## config.mk

```make
export PLATFORM = asap7
export DESIGN_NAME = seg7_scan_mux
export DESIGN_NICKNAME = d
export VERILOG_FILES = /design/src/rtl/seg7_pkg.sv /design/src/rtl/seg7_hex_decode.sv /design/src/rtl/seg7_scan_mux.sv
export SDC_FILE = /design/constraint.sdc
export NUM_CORES = 1
export LEC_CHECK = 0
export CAP_MARGIN = 20
export CELL_PAD_IN_SITES_DETAIL_PLACEMENT = 1
export CELL_PAD_IN_SITES_GLOBAL_PLACEMENT = 2
export CORE_UTILIZATION = 41
export CORNER = TC
export CTS_CLUSTER_SIZE = 8
export DETAILED_ROUTE_END_ITERATION = 10
export DONT_BUFFER_PORTS = 1
export GPL_ROUTABILITY_DRIVEN = 0
export PLACE_DENSITY_LB_ADDON = 0.25
export SYNTH_ARGS = -nofsm -noshare
export SYNTH_HDL_FRONTEND = slang
export SYNTH_HIERARCHICAL = 1
export SYNTH_MINIMUM_KEEP_SIZE = 0
export SYNTH_SLANG_ARGS = --single-unit
export TNS_END_PERCENT = 30
```

## constraint.sdc

```tcl
# times in ps, capacitances in fF
create_clock -name Clock -period 713 [get_ports Clock]
set_input_delay 142.6 -clock Clock [delete_from_list [all_inputs] [get_ports Clock]]
set_output_delay 142.6 -clock Clock [all_outputs]
set_load 1 [all_outputs]
```

## src/rtl/seg7_pkg.sv

```systemverilog
// Shared types, hex font and polarity helpers for the 7-segment scanner.
// Latency: n/a (declarations only).
// Backpressure: n/a.
package seg7_pkg;

  typedef enum logic [1:0] {
    IDLE  = 2'd0,
    BLANK = 2'd1,
    ON    = 2'd2
  } scan_state_t;

  // Active-high segment patterns, bit 0 = A ... bit 6 = G.
  localparam logic [6:0] HEX_FONT [16] = '{
    7'h3F, 7'h06, 7'h5B, 7'h4F,   // 0 1 2 3
    7'h66, 7'h6D, 7'h7D, 7'h07,   // 4 5 6 7
    7'h7F, 7'h6F, 7'h77, 7'h7C,   // 8 9 A b
    7'h39, 7'h5E, 7'h79, 7'h71    // C d E F
  };

  // Map an active-high segment vector onto the board's pin level.
  function automatic logic [6:0] seg_level(input logic [6:0] lit, input logic active_low);
    return active_low ? ~lit : lit;
  endfunction

  // Map a single active-high enable onto the board's pin level.
  function automatic logic bit_level(input logic lit, input logic active_low);
    return lit ^ active_low;
  endfunction

endpackage

```

## src/rtl/seg7_hex_decode.sv

```systemverilog
// 4-bit hex code to active-high 7-segment pattern.
// Latency: combinational.
// Backpressure: none.
module seg7_hex_decode
  import seg7_pkg::*;
(
  input  logic [3:0] code,
  output logic [6:0] seg
);

  // Font lookup.
  always_comb begin
    seg = HEX_FONT[code];
  end

endmodule

```

## src/rtl/seg7_scan_mux.sv

```systemverilog
// Time-multiplexed 7-segment bank driver with LZ blanking, masks, PWM and anti-ghost blank.
// Latency: outputs registered; each edge's outputs reflect the state entered on that edge.
// Backpressure: none; inputs are sampled once per frame at the start of digit 0's slot.
module seg7_scan_mux
  import seg7_pkg::*;
#(
  parameter int NUM_DIGITS       = 5,
  parameter int DIV_COUNT        = 8000,
  parameter int BLANK_CYCLES     = 16,
  parameter int BRIGHT_W         = 3,
  parameter bit DIGIT_ACTIVE_LOW = 1'b1,
  parameter bit SEG_ACTIVE_LOW   = 1'b0
)
(
  input  logic                    Clock,
  input  logic                    Reset,
  input  logic                    enable,
  input  logic [4*NUM_DIGITS-1:0] digits,
  input  logic [NUM_DIGITS-1:0]   blank_mask,
  input  logic [NUM_DIGITS-1:0]   dp_mask,
  input  logic                    lz_suppress,
  input  logic [BRIGHT_W-1:0]     brightness,
  output logic [NUM_DIGITS-1:0]   DisplayGround,
  output logic [6:0]              inputDisplay,
  output logic                    dp,
  output logic                    frame_done
);

  localparam int SLOT_W = (DIV_COUNT > 1) ? $clog2(DIV_COUNT) : 1;
  localparam int IDX_W  = (NUM_DIGITS > 1) ? $clog2(NUM_DIGITS) : 1;

  localparam logic [SLOT_W-1:0] SLOT_LAST  = SLOT_W'(DIV_COUNT - 1);
  // Unreachable when BLANK_CYCLES is 0 because BLANK is never entered then.
  localparam logic [SLOT_W-1:0] BLANK_LAST = SLOT_W'(BLANK_CYCLES - 1);
  localparam logic [IDX_W-1:0]  IDX_LAST   = IDX_W'(NUM_DIGITS - 1);
  localparam scan_state_t       SLOT_START = (BLANK_CYCLES == 0) ? ON : BLANK;

  // Everything the display shows for one frame, frozen at frame start.
  typedef struct packed {
    logic [4*NUM_DIGITS-1:0] digits;
    logic [NUM_DIGITS-1:0]   blank;
    logic [NUM_DIGITS-1:0]   dp;
    logic                    lz;
    logic [BRIGHT_W-1:0]     bright;
  } frame_t;

  scan_state_t          state, state_nx;
  logic [SLOT_W-1:0]    slot_cnt, slot_nx;
  logic [IDX_W-1:0]     idx, idx_nx;
  logic [BRIGHT_W-1:0]  pwm_cnt, pwm_nx;
  frame_t               frame, frame_nx, frame_in;

  logic [3:0]            cur_code;
  logic                  cur_blank, cur_dp, cur_lz;
  logic                  zero_run;
  logic [NUM_DIGITS-1:0] lz_dark;
  logic                  pwm_on, drive, seg_lit, dp_lit, gnd_lit;
  logic [NUM_DIGITS-1:0] gnd_onehot;
  logic [6:0]            font_seg, seg_nx;
  logic                  frame_done_nx;

  assign frame_in = '{digits: digits, blank: blank_mask, dp: dp_mask,
                      lz: lz_suppress, bright: brightness};

  // State, counters and shadow registers.
  always_ff @(posedge Clock) begin
    if (Reset) begin
      state    <= IDLE;
      slot_cnt <= '0;
      idx      <= '0;
      pwm_cnt  <= '0;
      frame    <= '0;
    end else begin
      state    <= state_nx;
      slot_cnt <= slot_nx;
      idx      <= idx_nx;
      pwm_cnt  <= pwm_nx;
      frame    <= frame_nx;
    end
  end

  // Next-state: slot sequencing, digit advance and frame capture at digit 0 start.
  always_comb begin
    state_nx = state;
    slot_nx  = slot_cnt;
    idx_nx   = idx;
    pwm_nx   = pwm_cnt;
    frame_nx = frame;
    if (!enable) begin
      state_nx = IDLE;
      slot_nx  = '0;
      idx_nx   = '0;
      pwm_nx   = '0;
    end else begin
      case (state)
        IDLE: begin
          state_nx = SLOT_START;
          slot_nx  = '0;
          idx_nx   = '0;
          pwm_nx   = '0;
          frame_nx = frame_in;
        end
        BLANK: begin
          slot_nx = slot_cnt + SLOT_W'(1);
          if (slot_cnt == BLANK_LAST) begin
            state_nx = ON;
          end
        end
        ON: begin
          if (slot_cnt == SLOT_LAST) begin
            state_nx = SLOT_START;
            slot_nx  = '0;
            pwm_nx   = '0;
            if (idx == IDX_LAST) begin
              idx_nx   = '0;
              frame_nx = frame_in;
            end else begin
              idx_nx = idx + IDX_W'(1);
            end
          end else begin
            slot_nx = slot_cnt + SLOT_W'(1);
            pwm_nx  = pwm_cnt + BRIGHT_W'(1);
          end
        end
        default: state_nx = IDLE;
      endcase
    end
  end

  // Select the digit being entered and work out whether it is lit.
  always_comb begin
    cur_code   = '0;
    cur_blank  = 1'b0;
    cur_dp     = 1'b0;
    cur_lz     = 1'b0;
    zero_run   = 1'b1;
    lz_dark    = '0;
    gnd_onehot = '0;
    // A digit is a leading zero when it and every digit to its left are zero.
    for (int i = NUM_DIGITS - 1; i >= 0; i--) begin
      zero_run   = zero_run & (frame_nx.digits[4*i +: 4] == 4'h0);
      lz_dark[i] = frame_nx.lz & zero_run & (i > 0);
    end
    for (int i = 0; i < NUM_DIGITS; i++) begin
      if (idx_nx == IDX_W'(i)) begin
        cur_code  = frame_nx.digits[4*i +: 4];
        cur_blank = frame_nx.blank[i];
        cur_dp    = frame_nx.dp[i];
        cur_lz    = lz_dark[i];
      end
    end
    pwm_on  = (&frame_nx.bright) || (pwm_nx < frame_nx.bright);
    drive   = (state_nx == ON) && !cur_blank && pwm_on;
    seg_lit = drive && !cur_lz;
    // A suppressed zero may still show its decimal point.
    dp_lit  = drive && cur_dp;
    gnd_lit = seg_lit || dp_lit;
    for (int i = 0; i < NUM_DIGITS; i++) begin
      gnd_onehot[i] = gnd_lit && (idx_nx == IDX_W'(i));
    end
    seg_nx        = seg_lit ? font_seg : 7'h00;
    frame_done_nx = (state_nx == ON) && (slot_nx == SLOT_LAST) && (idx_nx == IDX_LAST);
  end

  seg7_hex_decode u_dec (
    .code (cur_code),
    .seg  (font_seg)
  );

  // Output registers, polarity applied here.
  always_ff @(posedge Clock) begin
    if (Reset) begin
      DisplayGround <= {NUM_DIGITS{DIGIT_ACTIVE_LOW}};
      inputDisplay  <= seg_level(7'h00, SEG_ACTIVE_LOW);
      dp            <= bit_level(1'b0, SEG_ACTIVE_LOW);
      frame_done    <= 1'b0;
    end else begin
      DisplayGround <= gnd_onehot ^ {NUM_DIGITS{DIGIT_ACTIVE_LOW}};
      inputDisplay  <= seg_level(seg_nx, SEG_ACTIVE_LOW);
      dp            <= bit_level(dp_lit, SEG_ACTIVE_LOW);
      frame_done    <= frame_done_nx;
    end
  end

endmodule
```

==> results_dict.tcl, run 1 <==
set metrics [dict create \
    cp_num_buf_inv 0 \
    crit_cells 12 \
    clock_latency_ps 64 \
    critPathSlowestCell "DFFHQNx1" \
    skew_ps 5.45 \
    crit_family "simple AND/OR/NAND/NOR gates" \
    synth_area_leaders "DFFHQNx1 (34%), OA211x2 (6.8%), AND2x2 (5.7%)" \
    min_path_type "flop to flop" \
    gr-total-overflow 0 \
    setup_viol 0 \
    htreeDepth 3 \
    io_buffers 0 \
    vias_per_cell 7.49 \
    clockBufferDepth 2 \
    dr.pass1.iters 3 \
    fp.dieH_um 14.1 \
    grtUsageTotal 0.0818 \
    p_per_area_mw_per_mm2 4270 \
    final_cell_mix "DFFHQNx1 (69), INVx1 (53), AND2x2 (39)" \
    synth_nets 525 \
    vias 4218 \
    worst_pin_slew_ps 155 \
    ant_nets 0 \
    maxCapViolCount 0 \
    critical_path_class "flop to flop" \
    slew_viol_final 0 \
    leakagePower_nw 54.4 \
    layout_commonest_cell "DFFHQNx1" \
    ys_ff_latch 69 \
    critPathLaunchType "flop" \
    drt-total-wl_um 1300 \
    yosys.area.top_type "DFFHQNx1" \
    cts_sinks 69 \
    tns_ps 0 \
    cts-root-buf "BUFx4" \
    area_delta_synth_final_pct 3.26 \
    ys_types 41 \
    fin_util 0.432 \
    drtIter0Drc 91 \
    crit_arrival_ps 676 \
    synth_top_area_share 0.336 \
    synthFlopType "DFFHQNx1" \
    syn_inst 488 \
    ctsHoldBuffers 0 \
    io_pins 51 \
    maxSlewHeadroom 0.516 \
    hold_path_depth 2 \
    final_hold_viol_count 0 \
    path_max_fanout 11 \
    antennaDiodeCount 0 \
    worstRegToRegCells 12 \
    initial_core_util 0.418 \
    yosysSeqAreaShare 0.336 \
    dp_hpwl_um 989 \
    crit_chain "OR4x1, OR3x1, OAI21x1, AOI221x1, AND2x2, OA211x2, AO21x1, OR4x1, OR2x6, OA211x2, AO221x2, AND2x2" \
    fillers 917 \
    synthArstFlopShare 0 \
    rsz0062_at_grt "no" \
    vdd_ir_drop_max_uv 1080 \
    synth_warnings 33 \
    outcome "finished, final reports clean" \
    numCtsBuffers 9 \
    finalCritPeriodShare 0.866 \
    finalCriticalPeriod_ps 618 \
    cp.required_ps 772 \
    layout-drive-gt1-share 0.297 \
    die_area_um2 198 \
    syn_area_um2 59.9 \
    avgSynthCellArea_um2 0.123 \
    postCtsSetupBuffers 0 \
    fp-row-count 44 \
    cts_tree "built" \
    grt_pass1_vias 3904 \
    fin_nets 507 \
    cts_resized 0 \
    max_freq_mhz 1620 \
    grt_pass1_wl_um 2010 \
    cp-end-kind "flop" \
    max_stage_delay_ps 73 \
    die_w_um 14.1 \
    clk_pin_slew_ps 24 \
    grt_start_max_net_pins 25 \
    wl_per_cell_um 2.32 \
    core-area_um2 143 \
    drc_errors 0 \
]
==> cell families (layout without fill, tap and decap cells) <==
group           count (synthesis)  in the layout  synth area share
xor+xnor                        8              8            0.0214
flops                          69             69             0.336
compound gates                117            117             0.223
buf+inv                        84             71            0.0923
fa+ha+maj                       1              1           0.00244
simple gates                  209            209             0.325
==> area by class of cell <==
class | instances | area, µm² | area share
multi-input combinational | 335 | 34.2 | 0.553
timing repair buffer | 2 | 0.175 | 0.00283
tap | 88 | 2.57 | 0.0415
inverter | 53 | 2.32 | 0.0375
clock buffer | 16 | 2.42 | 0.0392
sequential | 69 | 20.1 | 0.326
==> cells in the mapped netlist, types with 2 or more instances <==
library cell	count
XOR2x2	4
OR2x2	7
AND2x2	39
DFFHQNx1	69
BUFx4f	3
OR4x1	14
OR5x1	3
OR4x2	2
OA22x2	2
AND3x1	35
NOR3x1	2
OA21x2	21
AND5x1	3
BUFx3	2
OA211x2	35
OA31x2	2
OAI22x1	4
XNOR2x2	4
BUFx2	14
NAND2x1	26
AO21x1	29
BUFx4	2
INVx1	53
AO22x1	3
NAND3x1	2
OR3x1	21
AND4x1	17
AOI21x1	7
OAI21x1	7
AOI22x1	2
NOR2x1	35
BUFx6f	10
==> per-layer routing <==
metal / track usage / wire, µm / vias to the layer above
M2: 0.198 / 569 / 2310
M1: - / - / 1666
M3: 0.150 / 592 / 202
M6: 0 / 0 / 0
M5: 0.0310 / 45 / 0
M7: 0 / 0 / -
M4: 0.0212 / 96 / 40
==> worst min-delay path, cell delays in order, from the launching register on <==
cell	delay, ps
DFFHQNx1	50
OR3x1	21
AOI21x1	12
==> registers in the layout, summed over array words and instances, names as in the netlist, 2 cells and up <==
signal         cells
inputDisplay       7
slot_cnt          13
pwm_cnt            3
DisplayGround      5
state              2
idx                3
frame             34
==> path summary, 6_finish.rpt <==
kind | from | endpoint | slack (ps)
min reg2reg | frame[2]$_SDFF_PP0_ | frame[2]$_SDFF_PP0_ | 67
min | frame[2]$_SDFF_PP0_ | frame[2]$_SDFF_PP0_ | 67
max reg2reg | slot_cnt[10]$_SDFF_PP0_ | inputDisplay[3]$_SDFF_PP0_ | 95
max | slot_cnt[10]$_SDFF_PP0_ | inputDisplay[3]$_SDFF_PP0_ | 95
==> report_power, final <==
| part | total [W] | internal (W) | switching (W) |
|---|---|---|---|
| sequential | 0.000121 | 0.000119 | 0.00000219 |
| combinational | 0.0000354 | 0.0000166 | 0.0000187 |
| clock | 0.000108 | 0.0000662 | 0.0000414 |
| total | 0.000264 | 0.000201 | 0.0000623 |
==> per-stage QoR <==
step | setup slack [ps] | power [W] | std cells | hold WS (ps) | cell area (µm²)
6_report | 95.4 | 0.000264 | 563 | 67.3 | 61.8
3_3_place_gp | 117 | 0.000160 | 547 | 66.2 | 59.4
5_1_grt | 79.3 | 0.000271 | 563 | 69.0 | 61.8
2_1_floorplan | 147 | 0.000161 | 488 | 64.2 | 59.9
3_5_place_dp | 108 | 0.000161 | 547 | 66.0 | 59.4
4_1_cts | 101 | 0.000265 | 563 | 66.6 | 61.8
No activity file was read; power rests on OpenSTA's default activity.
==> run 2: changes to the inputs <==
CTS_CLUSTER_SIZE = 12   (was 8)
SYNTH_HIERARCHICAL = not set   (was 1)
SYNTH_MINIMUM_KEEP_SIZE = not set   (was 0)
==> run 2 against run 1 <==
Compared with the run above:
- worst setup slack better by 39 ps
- critical path type unchanged
- global-route usage shrank 0.079 points
- final area fell by 7.7%
- final cell count down 8.3%
- sequential cell count unchanged
- critical endpoint is now inputDisplay[0]$_SDFF_PP0_
- first-iteration DRC count increased by 2.2%
==> results_dict.tcl, run 2 <==
set metrics [dict create \
    outcome "finished, final reports clean" \
    synth_area_leaders "DFFHQNx1 (37%), AND2x2 (6.4%), AND3x1 (6.1%)" \
    wl_m3_um 527 \
    rsz0062_at_grt "no" \
    vias_per_cell 7.40 \
    finalCriticalPeriod_ps 578 \
    p_total_w 0.000230 \
    numCtsBuffers 9 \
    cp_num_buf_inv 0 \
    leakagePower_nw 47.9 \
    layout-drive-gt1-share 0.248 \
    dr.pass1.iters 3 \
    whs_endpoint "frame[13]$_SDFF_PP0_" \
    vias 3816 \
    wl_m2_um 499 \
    syn_area_um2 54.5 \
    avgSynthCellArea_um2 0.126 \
    regToRegSetupSlack_ps 135 \
    crit_family "simple AND/OR/NAND/NOR gates" \
    m3_usage 0.148 \
    worstRegToRegCells 10 \
    clk_pin_slew_ps 22 \
    final_cell_mix "DFFHQNx1 (69), AND2x2 (40), AND3x1 (38)" \
    ctsHoldBuffers 0 \
    maxCapViolCount 0 \
    path_max_fanout 14 \
    p_per_area_mw_per_mm2 4020 \
    cts-root-buf "BUFx4" \
    seq_power_share 0.525 \
    maxSlewHeadroom 0.540 \
    die_area_um2 183 \
    max_freq_mhz 1730 \
    fin_nets 464 \
    switching_share 0.264 \
    cts_sinks 69 \
    drt-total-wl_um 1170 \
    cp_common_cell "OR3x1" \
    antennaDiodeCount 0 \
    grt_pass1_wl_um 1810 \
    cp-end-kind "flop" \
    worstHoldStart "frame[13]$_SDFF_PP0_" \
    cts_resized 0 \
    synth_warnings 1 \
    p_clk_frac 0.333 \
    cp.required_ps 772 \
    skew_ps 4.08 \
    r2r-start "slot_cnt[0]$_SDFF_PP0_" \
    reg_top3 "frame: 34 flops, slot_cnt: 13 flops, inputDisplay: 7 flops" \
    comb_power_share 0.142 \
    io_buffers 0 \
    use_m4 0.0296 \
    wl_m4_um 93 \
    synth_nets 471 \
    crit_arrival_ps 637 \
    yosysSeqAreaShare 0.369 \
    r2r-end "inputDisplay[0]$_SDFF_PP0_" \
    yosys-top-cells-count "DFFHQNx1 (69), AND2x2 (40), AND3x1 (38), INVx1 (37), NAND2x1 (33)" \
    top_register "frame" \
    wl_per_cell_um 2.27 \
    max_stage_delay_ps 76 \
    min_path_type "flop to flop" \
    cts_tree "built" \
    core-area_um2 130 \
    largest_register_ffs 34 \
    ys_types 39 \
    grtUsageTotal 0.0810 \
    final_hold_viol_count 0 \
    power.internal_w 0.000169 \
    synth_top_area_share 0.369 \
    fillers 816 \
    syn_inst 434 \
    setup_viol 0 \
    die_w_um 13.5 \
    grt_start_max_net_pins 34 \
    critPathSlowestCell "AND4x1" \
    p_sw_w 0.0000606 \
    synthArstFlopShare 0 \
    hold_path_depth 2 \
    htreeDepth 3 \
    initial_core_util 0.418 \
    critPathLaunchType "flop" \
    clockBufferDepth 2 \
    slew_viol_final 0 \
    ant_nets 0 \
    fp.dieH_um 13.5 \
    finalCritPeriodShare 0.811 \
    dp_hpwl_um 878 \
    synth.most_common_cell "DFFHQNx1" \
    layout_commonest_cell "DFFHQNx1" \
    tns_ps 0 \
    clock_latency_ps 64 \
    grt_pass1_vias 3572 \
    critical_path_class "flop to flop" \
    ys_ff_latch 69 \
    grt_busiest_layer "M2" \
    fp-row-count 42 \
    vdd_ir_drop_max_uv 1140 \
    postCtsSetupBuffers 0 \
    use_m2 0.187 \
    area_delta_synth_final_pct 4.60 \
    crit_start "slot_cnt[0]$_SDFF_PP0_" \
    worst_pin_slew_ps 147 \
    gr-total-overflow 0 \
    io_pins 51 \
    synthFlopType "DFFHQNx1" \
    crit_chain "OR4x1, NOR3x1, AOI211x1, AOI21x1, AND4x1, AO32x1, OR3x1, NAND2x1, OR3x1, OA211x2" \
    yosys.area.top_type "DFFHQNx1" \
    drc_errors 0 \
    drtIter0Drc 93 \
]
==> run 2: metrics by stage <==
stage                     std cells  hold slack, ps  cell area (µm²)  setup slack (ps)  utilization
after floorplan                 434            62.6             54.5               208            -
after detailed placement        500            64.2             55.4               137        0.425
after global placement          500            64.1             55.4               139        0.425
final                           516            64.2             57.0               135        0.437
after global routing            516            65.8             57.0               101        0.437
after CTS                       516            64.6             57.0               132        0.437
==> run 2: worst max path at each step <==
stage | endpoint | cells past startpoint | slack (ps)
2_1_floorplan | inputDisplay[6]$_SDFF_PP0_ | 12 | 208
3_3_place_gp | inputDisplay[0]$_SDFF_PP0_ | 10 | 139
3_5_place_dp | inputDisplay[0]$_SDFF_PP0_ | 10 | 137
4_1_cts | inputDisplay[0]$_SDFF_PP0_ | 10 | 132
5_1_grt | inputDisplay[0]$_SDFF_PP0_ | 10 | 101
6_report | inputDisplay[0]$_SDFF_PP0_ | 10 | 135
==> run 2: per-layer routing <==
| metal | part of all wire | up-vias |
|---|---|---|
| M7 | 0 | - |
| M6 | 0 | 0 |
| M5 | 0.042 | 0 |
| M4 | 0.079 | 40 |
| M3 | 0.45 | 164 |
| M2 | 0.43 | 2111 |
| M1 | - | 1501 |
==> run 2: worst min-delay path: cells and delay by family, from the launching register on <==
kind             cells  cell delay (ps)
flip-flops           1               52
AND/OR/NAND/NOR      2               28
==> run 2: cell families (layout without fill, tap and decap cells) <==
kind of cell / Yosys count / in the layout / synth area share
AND/OR/NAND/NOR: 208 / 208 / 0.356
flip-flops: 69 / 69 / 0.369
AO/OA/AOI/OAI: 91 / 91 / 0.187
XOR/XNOR: 9 / 9 / 0.0267
buffers and inverters: 57 / 55 / 0.0612
==> run 2: cell type report <==
class                   instances  area (µm²)  area share
multi-input cells             308        31.1       0.545
flip-flops and latches         69        20.1       0.353
well taps                      84        2.45      0.0429
inverters                      37        1.62      0.0284
clock buffers                  13        1.39      0.0243
clock inverters                 3       0.219     0.00383
repair buffers                  2       0.175     0.00307
==> run 2: power groups by stage <==
stage / logic, W / clock network [W] / registers, W
after CTS: 0.0000327 / 0.0000782 / 0.000120
final: 0.0000327 / 0.0000765 / 0.000120
after global routing: 0.0000346 / 0.0000814 / 0.000121
after global placement: 0.0000324 / 0 / 0.000125
after detailed placement: 0.0000326 / 0 / 0.000125
after floorplan: 0.0000318 / 0 / 0.000125
